`config.mk`:
```
export PLATFORM = ihp-sg13g2
export DESIGN_NAME = count_call_arbiter
export DESIGN_NICKNAME = d
export VERILOG_FILES = /design/src/rtl/count_call_arbiter.sv
export SDC_FILE = /design/constraint.sdc
export NUM_CORES = 1
export LEC_CHECK = 0
export BUFFER_PORTS_ARGS = -buffer_cell sg13g2_buf_2
export CAP_MARGIN = 20
export CELL_PAD_IN_SITES_DETAIL_PLACEMENT = 2
export CELL_PAD_IN_SITES_GLOBAL_PLACEMENT = 2
export CORE_AREA = 30 30 169 172
export DETAILED_ROUTE_END_ITERATION = 6
export DIE_AREA = 0 0 199 202
export GPL_TIMING_DRIVEN = 0
export PLACE_DENSITY = 0.85
export REMOVE_ABC_BUFFERS = 1
export SYNTH_ARGS = -nofsm -noshare
export SYNTH_HDL_FRONTEND = slang
export SYNTH_SLANG_ARGS = --single-unit
```
`constraint.sdc`:
```
create_clock -name clock -period 1.5 [get_ports clock]
set_clock_uncertainty 0.05 [all_clocks]
set_input_delay 0.15 -clock clock [delete_from_list [all_inputs] [get_ports clock]]
set_output_delay 0.15 -clock clock [all_outputs]
set_load 0.05 [all_outputs]
```
`src/rtl/count_call_arbiter.sv`:
```
// count_call_arbiter: round-robin scheduler sharing one `count` HLS component
// among NUM_REQ requesters. One call is in flight at a time.
//
// Ports:
//   clock, resetn          single rising-edge clock, synchronous active-low reset
//   req_valid/req_ready    per-requester call request; req_ready is a one-hot grant
//   rsp_valid/rsp_ready    per-requester result handshake; rsp_valid is one-hot
//   rsp_data               registered result, shared by all requesters
//   owner_id               index of the current or last granted requester
//   cnt_start/cnt_busy     component call interface (valid/stall)
//   cnt_done/cnt_stall     component return interface (valid/stall)
//   cnt_returndata         component result
//   call_count             completed response handshakes, wraps at 2^32
module count_call_arbiter #(
  parameter int unsigned NUM_REQ = 4,
  parameter int unsigned DATA_W  = 32,
  localparam int unsigned ID_W   = $clog2(NUM_REQ)
) (
  input  logic              clock,
  input  logic              resetn,
  input  logic [NUM_REQ-1:0] req_valid,
  output logic [NUM_REQ-1:0] req_ready,
  output logic [NUM_REQ-1:0] rsp_valid,
  input  logic [NUM_REQ-1:0] rsp_ready,
  output logic [DATA_W-1:0]  rsp_data,
  output logic [ID_W-1:0]    owner_id,
  output logic               cnt_start,
  input  logic               cnt_busy,
  input  logic               cnt_done,
  output logic               cnt_stall,
  input  logic [DATA_W-1:0]  cnt_returndata,
  output logic [31:0]        call_count
);

  typedef enum logic [1:0] {StIdle, StIssue, StWait, StResp} state_e;

  state_e              state_q, state_d;
  logic [ID_W-1:0]     last_grant_q, last_grant_d;
  logic [ID_W-1:0]     owner_q, owner_d;
  logic [DATA_W-1:0]   rsp_data_q, rsp_data_d;
  logic [31:0]         call_count_q, call_count_d;

  logic                grant_found;
  logic [ID_W-1:0]     grant_sel;
  int unsigned         scan_idx;

  // Round-robin pick: first pending request after the last granted index, with wrap.
  always_comb begin
    grant_found = 1'b0;
    grant_sel   = '0;
    scan_idx    = 0;
    for (int unsigned k = 1; k <= NUM_REQ; k++) begin
      scan_idx = (32'(last_grant_q) + k) % NUM_REQ;
      if (!grant_found && req_valid[ID_W'(scan_idx)]) begin
        grant_found = 1'b1;
        grant_sel   = ID_W'(scan_idx);
      end
    end
  end

  // State register. call_count_q is loaded every cycle so it always follows its next value.
  always_ff @(posedge clock) begin
    if (!resetn) begin
      state_q      <= StIdle;
      last_grant_q <= ID_W'(NUM_REQ - 1);
      owner_q      <= '0;
      rsp_data_q   <= '0;
      call_count_q <= '0;
    end else begin
      state_q      <= state_d;
      last_grant_q <= last_grant_d;
      owner_q      <= owner_d;
      rsp_data_q   <= rsp_data_d;
      call_count_q <= call_count_d;
    end
  end

  // Next-state logic.
  always_comb begin
    state_d      = state_q;
    last_grant_d = last_grant_q;
    owner_d      = owner_q;
    rsp_data_d   = rsp_data_q;
    call_count_d = call_count_q;
    unique case (state_q)
      StIdle: begin
        if (grant_found) begin
          owner_d = grant_sel;
          state_d = StIssue;
        end
      end
      StIssue: begin
        if (!cnt_busy) state_d = StWait;
      end
      StWait: begin
        if (cnt_done) begin
          rsp_data_d = cnt_returndata;
          state_d    = StResp;
        end
      end
      StResp: begin
        // Only the owner's ready bit completes the response.
        if (rsp_ready[owner_q]) begin
          last_grant_d = owner_q;
          call_count_d = call_count_q + 32'd1;
          state_d      = StIdle;
        end
      end
      default: state_d = StIdle;
    endcase
  end

  // Outputs: req_ready is the only path combinational from inputs.
  always_comb begin
    req_ready = '0;
    rsp_valid = '0;
    if (state_q == StIdle && grant_found) req_ready[grant_sel] = 1'b1;
    if (state_q == StResp) rsp_valid[owner_q] = 1'b1;
    cnt_start = (state_q == StIssue);
    cnt_stall = (state_q != StWait);
  end

  assign rsp_data   = rsp_data_q;
  assign owner_id   = owner_q;
  assign call_count = call_count_q;

endmodule

```
==> results.json, run 1 <==
{
  "outcome": "finished, violations left",
  "violations": "max-fanout violations, negative setup slack",
  "drcViolationCount": 0,
  "clk_latency_ns": 0.30,
  "wl_um": 18800,
  "synth_area_leaders": "dfrbpq_1 53%, mux2_1 9.9%, and2_1 5.6%, xor2_1 3.8%, nor2_1 3.2%",
  "syn_area_per_cell_um2": 18.6,
  "cts-buffers-inserted": 17,
  "final_cell_area_um2": 9070,
  "max_slew_margin_pct": 89.0,
  "yosysWarningCount": 1,
  "synth_top_area_cell": "dfrbpq_1",
  "seqPwrFrac_pct": 49.0,
  "power_switching_mw": 0.945,
  "tightest_slew_ns": 0.275,
  "cts_hold_buf": 0,
  "synth_comb_area_leader": "simple AND/OR/NAND/NOR gates",
  "tns_ns": -0.0406,
  "synth_xor_area_share_pct": 4.74,
  "max_freq_ghz": 0.655,
  "p_per_area_nw_per_um2": 583,
  "p_leak_nw": 692,
  "rsz0062_at_grt": "yes",
  "io_pins": 120,
  "place_ws_ns": -0.535,
  "crit_path_max_fanout": 8,
  "end_kind": "flop",
  "setup_ws_ns": -0.0266,
  "crit_type": "reg -> reg",
  "start_util_pct": 33.1,
  "grt_max_degree": 17,
  "die_x_um": 199,
  "drv_slew": 0,
  "cts.path.max_buffers": 2,
  "hold_viol": 0,
  "syn_inst": 345,
  "htree_levels": 4,
  "hpwl_um": 14300,
  "peakVddDrop_v": 0.0164,
  "arrival_ns": 1.64,
  "yosys_register_bits": 70,
  "layout_common_cells": "120 x buf_2, 70 x tiehi, 68 x dfrbpq_1",
  "fp.coreArea_um2": 19400,
  "taps": 0,
  "sw_frac_of_total_pct": 17.9,
  "wl_metal2_um": 10000,
  "dr_wl_metal4_um": 187,
  "drv_cap": 0,
  "whs_ns": 0.0695,
  "cts-root-buf": "buf_8",
  "drive_gt1_share_pct": 27.0,
  "vias": 3157,
  "clkPwrFrac_pct": 43.6,
  "synth.area.mux_share_pct": 10.5,
  "synth-simple-area-share_pct": 22.6,
  "routed.top_layer": "Metal4",
  "synth-compound-area-share_pct": 5.00,
  "seq_area_frac_synth_pct": 53.4,
  "clkSlewWorstSetupHoldPaths_ns": 0.03,
  "antenna_found_initial": 0,
  "drv_fanout": 1,
  "drtIter0Drc": 139,
  "ys_types": 29,
  "min_path_type": "in -> reg",
  "first_global_vias": 3497,
  "overflow": 0,
  "startpoint_type": "flop",
  "dr_wl_metal3_um": 8590,
  "post-route-util_pct": 46.7,
  "grtUsageTotal_pct": 6.18,
  "grt_first_pass_wirelength_um": 27400,
  "via_per_inst": 5.43,
  "ant_nets": 0,
  "drtPass1Iterations": 4,
  "area_growth_pct": 41.1,
  "die_h_um": 202,
  "setup_viol": 3,
  "syn_area_um2": 6430,
  "combPwrFrac_pct": 7.4,
  "post_dp_cell_area_um2": 7970,
  "critPathRequiredTime_ns": 1.62,
  "die-area_um2": 40200,
  "power.internal_mw": 4.34,
  "cts_tree": "built",
  "num-fill-cells": 1247,
  "diodes": 0,
  "nets": 617,
  "post-route-period-util_pct": 102,
  "cts.sinks": 70,
  "std_cell_rows": 37,
  "layout_commonest_cell": "buf_2",
  "wl_per_cell_um": 32.4,
  "port_buffers": 119,
  "gp_congestion": 0.575,
  "period_minus_slack_ns": 1.53,
  "synth_top_area_share_pct": 53.4
}
worst max-delay path: stages, from the launching register on:
cell      delay [ns]
dfrbpq_2        0.20
buf_8           0.08
mux4_1          0.24
buf_8           0.10
and4_2          0.22
nand4_1         0.15
buf_4           0.14
or3_1           0.16
a21oi_2         0.07
worst paths after layout:
path | from | endpoint | slack, ns | depth (start not counted)
worst min register to register | call_count[27] | call_count[27] | 0.28 | 2
worst max-delay path | owner_id[1] | call_count[21] | -0.03 | 8
worst min-delay path | cnt_returndata[13] | rsp_data[13] | 0.07 | 3
worst max register to register | owner_id[1] | call_count[21] | -0.03 | 8
final cells by class:
class,count,area [µm²],share of cell area [%]
clock inverters,10,54.4,0.600
flip-flops and latches,70,3430,37.9
multi-input cells,246,2780,30.6
repair buffers,163,1520,16.7
clock buffers,17,749,8.26
tie cells,70,508,5.60
inverters,5,27.2,0.300
logic make-up (layout without fill, tap and decap cells):
family,after synthesis,count (layout)
flops,70,70
compound gates,35,35
xor+xnor,21,21
other cells,1,70
buf+inv,28,195
simple gates,154,154
mux,36,36
power by group through the flow:
stage,combinational (mW),clock [mW],sequential (mW)
2_1_floorplan,0.161,0,2.65
3_3_place_gp,0.315,0,2.62
3_5_place_dp,0.345,0,2.61
4_1_cts,0.367,2.34,2.59
5_1_grt,0.424,2.42,2.59
6_report,0.390,2.31,2.59
metal layers:
metal,global-route usage (%),vias to the layer above
Metal3,10.1,26
Metal2,15.1,1479
Metal4,0,0
Metal1,-,1652
Metal5,0,-
stage by stage:
stage / std cells / total power, mW
2_1_floorplan: 391 / 2.81
3_3_place_gp: 510 / 2.93
3_5_place_dp: 534 / 2.95
4_1_cts: 569 / 5.29
5_1_grt: 581 / 5.43
6_report: 581 / 5.29
Yosys cell counts, drive strengths merged:
master	n
nand2b	4
nor2b	4
nand3	15
nor4	2
buf	23
xnor2	4
mux2	35
mux4	1
and3	5
nor2	28
xor2	17
and2	40
nand2	16
nand4	18
and4	6
or2	1
a21oi	20
a22oi	2
or3	9
o21ai	13
inv	5
nand3b	1
dfrbpq	70
tiehi	1
nor3	5
sequential cells by signal (all words and copies together) (netlist names):
register / count
last_grant_q: 2
owner_id: 2
call_count: 32
rsp_data: 32
state_q: 2
what timing repair did:
item	4_1_cts	5_1_grt
setup buffers	8	13
endpoints found under the hold margin	0	0
endpoints found under the setup margin	31	34
pin swaps	4	9
gates resized for setup	17	14
No activity file was read; power rests on OpenSTA's default activity.
==> run 2, diff against run 1 <==
--- a/config.mk
+++ b/config.mk
@@ -13,7 +13,7 @@
 export DETAILED_ROUTE_END_ITERATION = 6
 export DIE_AREA = 0 0 199 202
 export GPL_TIMING_DRIVEN = 0
-export PLACE_DENSITY = 0.85
+export PLACE_DENSITY_LB_ADDON = 0.1
 export REMOVE_ABC_BUFFERS = 1
 export SYNTH_ARGS = -nofsm -noshare
 export SYNTH_HDL_FRONTEND = slang
==> run 2 against run 1 <==
Clock-buffer cell count unchanged. Sequential power is essentially flat. First-iteration DRC count shrank 31%. The run ends with max-fanout violations unresolved. Setup slack better by 0.12 ns. Largest power group unchanged. Highest routed layer unchanged.
==> results.json, run 2 (synthesis gave the netlist of run 1 again) <==
{
  "outcome": "finished, violations left",
  "violations": "max-fanout violations",
  "cts_tree": "built",
  "wl_um": 17400,
  "area_growth_pct": 40.8,
  "drv_slew": 0,
  "crit_type": "reg -> reg",
  "fin_total_pwr_mw": 5.24,
  "fp.coreArea_um2": 19400,
  "slowest_delay_ns": 0.21,
  "dr_wl_metal4_um": 62,
  "via_per_inst": 5.26,
  "peakVddDrop_v": 0.00718,
  "cpMostUsedCell": "buf_1",
  "overflow": 0,
  "max_slew_margin_pct": 89.3,
  "fin_cells": 582,
  "tightest_slew_ns": 0.269,
  "hold_viol": 0,
  "period_minus_slack_ns": 1.41,
  "setup_viol": 0,
  "drive_gt1_share_pct": 27.8,
  "nets": 618,
  "drv_fanout": 1,
  "wl_metal2_um": 9530,
  "wl_per_cell_um": 30.0,
  "htree_levels": 4,
  "max_freq_ghz": 0.709,
  "layout_common_cells": "124 x buf_2, 70 x tiehi, 64 x dfrbpq_1",
  "setup_ws_ns": 0.0903,
  "gp_congestion": 0.537,
  "drv_cap": 0,
  "startpoint_type": "flop",
  "ant_nets": 0,
  "grtUsageTotal_pct": 5.87,
  "std_cell_rows": 37,
  "placed_cells": 535,
  "whs_ns": 0.0395,
  "hold_depth": 4,
  "grt_max_degree": 17,
  "grt_first_pass_wirelength_um": 26000,
  "die_h_um": 202,
  "slowest_stage": "dfrbpq_2",
  "clkSlewWorstSetupHoldPaths_ns": 0.03,
  "port_buffers": 119,
  "drcViolationCount": 0,
  "io_pins": 120,
  "reg2reg_depth": 9,
  "place_ws_ns": -0.544,
  "arrival_ns": 1.52,
  "p_per_area_nw_per_um2": 579,
  "drtIter0Drc": 96,
  "cts-root-buf": "buf_8",
  "first_global_vias": 3478,
  "cts.path.max_buffers": 2,
  "crit_chain": "buf_8 -> nand4_1 -> buf_2 -> nor4_2 -> buf_1 -> nand2_2 -> buf_1 -> or3_1 -> a21oi_1",
  "p_leak_nw": 687,
  "critPathRequiredTime_ns": 1.61,
  "min_path_type": "in -> reg",
  "vias": 3063,
  "clk_latency_ns": 0.29,
  "antenna_found_initial": 0,
  "dr_wl_metal3_um": 7850,
  "drtPass1Iterations": 4,
  "start_util_pct": 33.1,
  "end_kind": "flop",
  "diodes": 0,
  "rsz0062_at_grt": "yes",
  "post-route-period-util_pct": 94.0,
  "die_x_um": 199,
  "crit_path_max_fanout": 8,
  "post-route-util_pct": 46.6,
  "die-area_um2": 40200,
  "layout_commonest_cell": "buf_2",
  "taps": 0,
  "hpwl_um": 13800,
  "cts.sinks": 70,
  "cts-buffers-inserted": 17
}
-- run 2: changes by cell type in the layout (fill, tap and decap cells not counted) --
cell | previous run | this run
and4_1 | 5 | 3
buf_2 | 120 | 124
a21oi_2 | 2 | 0
and4_2 | 1 | 3
buf_1 | 33 | 32
buf_8 | 6 | 4
dfrbpq_1 | 68 | 64
and3_1 | 4 | 5
and3_2 | 1 | 0
a21oi_1 | 18 | 20
dfrbpq_2 | 2 | 6
-- run 2: per-layer routing --
| metal | global-route usage [%] | part of all wire [%] |
|---|---|---|
| Metal2 | 14.3 | 55 |
| Metal4 | 0 | 0.36 |
| Metal3 | 9.61 | 45 |
| Metal5 | 0 | 0 |
-- run 2: worst paths after layout --
kind | start | to | slack (ns)
hold reg to reg | call_count[27] | call_count[27] | 0.28
setup / recovery | state_q[0] | call_count[26] | 0.09
setup reg to reg | state_q[0] | call_count[26] | 0.09
hold / removal | cnt_busy | state_q[1] | 0.04
-- run 2: metrics by stage --
stage | setup TNS, ns | instance area, µm²
after floorplan | -13.53 | 6720
after global placement | -34.54 | 7790
after detailed placement | -8.14 | 7980
after CTS | -0.0176 | 9010
after global routing | -0.0712 | 9050
final | 0 | 9050
-- run 2: area by class of cell --
| type | instances | area (µm²) |
|---|---|---|
| sequential | 70 | 3440 |
| clock inverter | 10 | 54.4 |
| inverter | 5 | 27.2 |
| clock buffer | 17 | 749 |
| timing repair buffer | 164 | 1500 |
| multi-input combinational | 246 | 2770 |
| tie | 70 | 508 |
| fill | 1260 | 10400 |
-- run 2: what timing repair did --
item | 4_1_cts | 5_1_grt
pin swaps | 5 | 5
hold endpoints to repair | 0 | 0
endpoints found under the setup margin | 31 | 44
cloned | 0 | 0
hold buffers | 0 | 0
setup buffers | 17 | 5
resized for setup | 16 | 17
-- run 2: where the power goes --
group          switching, mW  internal (mW)
Combinational          0.218          0.145
Sequential            0.0183           2.57
Clock                  0.672           1.61
Total                  0.908           4.33
-- run 2: critical path: cells and delay by family (launching register included) --
family	cells	cell delay (ns)
AO/OA/AOI/OAI	1	0.08
buffers and inverters	4	0.43
flip-flops	1	0.21
AND/OR/NAND/NOR	4	0.51
==> run 3, diff against run 2 <==
--- a/config.mk
+++ b/config.mk
@@ -5,15 +5,16 @@
 export SDC_FILE = /design/constraint.sdc
 export NUM_CORES = 1
 export LEC_CHECK = 0
+export ABC_AREA = 1
 export BUFFER_PORTS_ARGS = -buffer_cell sg13g2_buf_2
 export CAP_MARGIN = 20
 export CELL_PAD_IN_SITES_DETAIL_PLACEMENT = 2
 export CELL_PAD_IN_SITES_GLOBAL_PLACEMENT = 2
-export CORE_AREA = 30 30 169 172
+export CORE_AREA = 30 30 174 177
 export DETAILED_ROUTE_END_ITERATION = 6
-export DIE_AREA = 0 0 199 202
+export DIE_AREA = 0 0 204 207
 export GPL_TIMING_DRIVEN = 0
-export PLACE_DENSITY_LB_ADDON = 0.1
+export PLACE_DENSITY = 0.88
 export REMOVE_ABC_BUFFERS = 1
 export SYNTH_ARGS = -nofsm -noshare
 export SYNTH_HDL_FRONTEND = slang
==> run 3 against run 2 <==
The run ends with max-fanout violations, negative setup slack unresolved. Flip-flop and latch count unchanged. Hold slack improved by 0.094 ns. Critical path depth increased by 10. Area after synthesis increased by 0.71%. Sequential share of layout area decreased by 6.7 points. Non-clock buffer count increased by 106. Final area increased by 22%. Combinational power increased to 2.9 times the previous value. Clock-buffer cell count unchanged. Via count increased by 37%. Sequential power increased by 5%. Total power increased by 17%. Critical path type unchanged. Largest cell class unchanged.
==> results.json, run 3 <==
{
  "critPathRequiredTime_ns": 1.62,
  "htree_levels": 4,
  "gp_congestion": 0.577,
  "fin_total_pwr_mw": 6.13,
  "syn_inst": 437,
  "drv_fanout": 1,
  "violations": "max-fanout violations, negative setup slack",
  "wl_per_cell_um": 34.3,
  "grtUsageTotal_pct": 7.81,
  "synth_top_area_share_pct": 53.0,
  "yosys_most_used_dff": "dfrbpq_1",
  "ys_types": 27,
  "start_util_pct": 31.4,
  "clkSlewWorstSetupHoldPaths_ns": 0.03,
  "cts.path.max_buffers": 2,
  "antenna_found_initial": 0,
  "std_cell_rows": 38,
  "via_per_inst": 5.34,
  "arrival_ns": 2.37,
  "first_global_vias": 4456,
  "ant_nets": 0,
  "yosysWarningCount": 1,
  "crit_path_max_fanout": 8,
  "cts_tree": "built",
  "reg2reg_depth": 19,
  "crit_end": "call_count[17]",
  "syn_area_um2": 6470,
  "post-route-util_pct": 53.4,
  "reg2reg_from": "owner_id[1]",
  "setup_ws_ns": -0.750,
  "io_pins": 120,
  "area_growth_pct": 70.0,
  "drv_cap": 0,
  "drtIter0Drc": 232,
  "taps": 0,
  "cts-buffers-inserted": 17,
  "hpwl_um": 15300,
  "clk_latency_ns": 0.29,
  "syn_area_per_cell_um2": 14.8,
  "wl_um": 26900,
  "peakVddDrop_v": 0.0254,
  "port_buffers": 119,
  "die_h_um": 207,
  "min_path_type": "in -> reg",
  "reg2reg_to": "call_count[17]",
  "fp.coreArea_um2": 20600,
  "rsz0062_at_grt": "yes",
  "end_kind": "flop",
  "outcome": "finished, violations left",
  "critPathLaunch": "owner_id[1]",
  "drtPass1Iterations": 5,
  "placed_cells": 639,
  "overflow": 0,
  "cts-root-buf": "buf_8",
  "max_freq_ghz": 0.444,
  "r2r_setup_slack_ns": -0.75,
  "seq_area_frac_synth_pct": 53.0,
  "grt_max_degree": 17,
  "p_per_area_nw_per_um2": 557,
  "layout_commonest_cell": "buf_2",
  "drv_slew": 0,
  "vias": 4193,
  "drcViolationCount": 0,
  "diodes": 0,
  "yosysMostFrequentCell": "inv_1",
  "p_leak_nw": 671,
  "nets": 821,
  "setup_viol": 41,
  "layout_common_cells": "130 x buf_2, 87 x buf_1, 75 x inv_1",
  "post-route-period-util_pct": 150,
  "fin_cells": 785,
  "crit_type": "reg -> reg",
  "yosys_register_bits": 70,
  "max_slew_margin_pct": 90.0,
  "tightest_slew_ns": 0.250,
  "yosys-top-cells-count": "73 x inv_1, 70 x dfrbpq_1, 55 x nand2_1",
  "startpoint_type": "flop",
  "hold_viol": 0,
  "period_minus_slack_ns": 2.25,
  "drive_gt1_share_pct": 35.3,
  "die_x_um": 204,
  "synth_area_leaders": "dfrbpq_1 53%, a21oi_1 7.6%, nand2_1 6.2%, inv_1 6.1%, o21ai_1 5.5%",
  "die-area_um2": 42200,
  "cts.sinks": 70,
  "grt_first_pass_wirelength_um": 36200,
  "synth_top_area_cell": "dfrbpq_1"
}
==> run 3: cell types whose count changed after synthesis, sizes merged, moves of 28 or more <==
cell	previous run	this run
mux2	35	0
and2	40	3
nand2	16	59
nor3	5	33
inv	5	73
a21oi	20	55
==> run 3: final cells by class <==
cell class	instances	area [µm²]
Fill cell	1314	9610
Sequential cell	70	3450
Timing Repair Buffer	270	2930
Multi-Input combinational cell	275	2870
Clock buffer	17	749
Tie cell	70	508
Inverter	73	443
Clock inverter	10	54.4
==> run 3: worst min-delay path by stage <==
stage / from / end / slack, ns / cells past startpoint
2_1_floorplan: resetn / rsp_data[0] / 0.19 / 2
3_3_place_gp: call_count[24] / call_count[24] / 0.26 / 2
3_5_place_dp: call_count[1] / call_count[1] / 0.27 / 2
4_1_cts: resetn / rsp_data[4] / 0.09 / 4
5_1_grt: resetn / rsp_data[4] / 0.15 / 4
6_report: resetn / rsp_data[4] / 0.13 / 4
==> run 3: power breakdown <==
group          internal, mW  switching (mW)  total, mW
Sequential             2.67          0.0635       2.73
Combinational         0.418           0.625       1.04
Clock                  1.61           0.744       2.36
Total                  4.70            1.43       6.13
==> run 3: through the flow <==
| step | hold WS, ns | worst slack [ns] | cell area, µm² | TNS [ns] |
|---|---|---|---|---|
| finish | 0.133 | -0.750 | 11000 | -17.08 |
| global route | 0.148 | -0.917 | 11000 | -22.96 |
| CTS | 0.0870 | -0.703 | 10500 | -18.11 |
| detailed placement | 0.269 | -1.30 | 8140 | -34.73 |
| global placement | 0.259 | -1.20 | 7910 | -60.04 |
| floorplan | 0.187 | -0.815 | 6830 | -36.84 |
==> run 3: worst max-delay path, stage by stage, from the launching register on <==
cell	delay, ns
dfrbpq_1	0.27
inv_1	0.13
nand3_1	0.12
o21ai_1	0.08
nor2b_1	0.06
nand4_1	0.06
nand3_1	0.13
nor2_2	0.10
nand2_2	0.08
buf_8	0.09
nor3_2	0.10
and2_2	0.14
nand2_2	0.06
nor3_2	0.12
nand2_2	0.09
nor3_2	0.13
nand2_2	0.10
buf_1	0.09
nor3_2	0.08
nor3_2	0.04
==> run 3: logic make-up after synthesis <==
family | count (synthesis) | synth area share (%)
simple gates | 167 | 22.1
flops | 70 | 53.0
buf+inv | 91 | 8.41
other cells | 1 | 0.112
xor+xnor | 13 | 2.92
compound gates | 95 | 13.5
==> run 3: per-layer routing <==
| layer | routed length [µm] | track usage (%) | share of wire, % |
|---|---|---|---|
| Metal2 | 15900 | 21.8 | 59 |
| Metal3 | 10100 | 10.6 | 38 |
| Metal4 | 809 | 0.210 | 3.0 |
| Metal5 | 0 | 0 | 0 |
==> run 3: timing repair <==
item	4_1_cts	5_1_grt
pin swaps	30	43
endpoints found under the setup margin	54	58
setup buffers	80	45
endpoints found under the hold margin	32	0
gates resized for setup	106	64
hold buffers	32	0
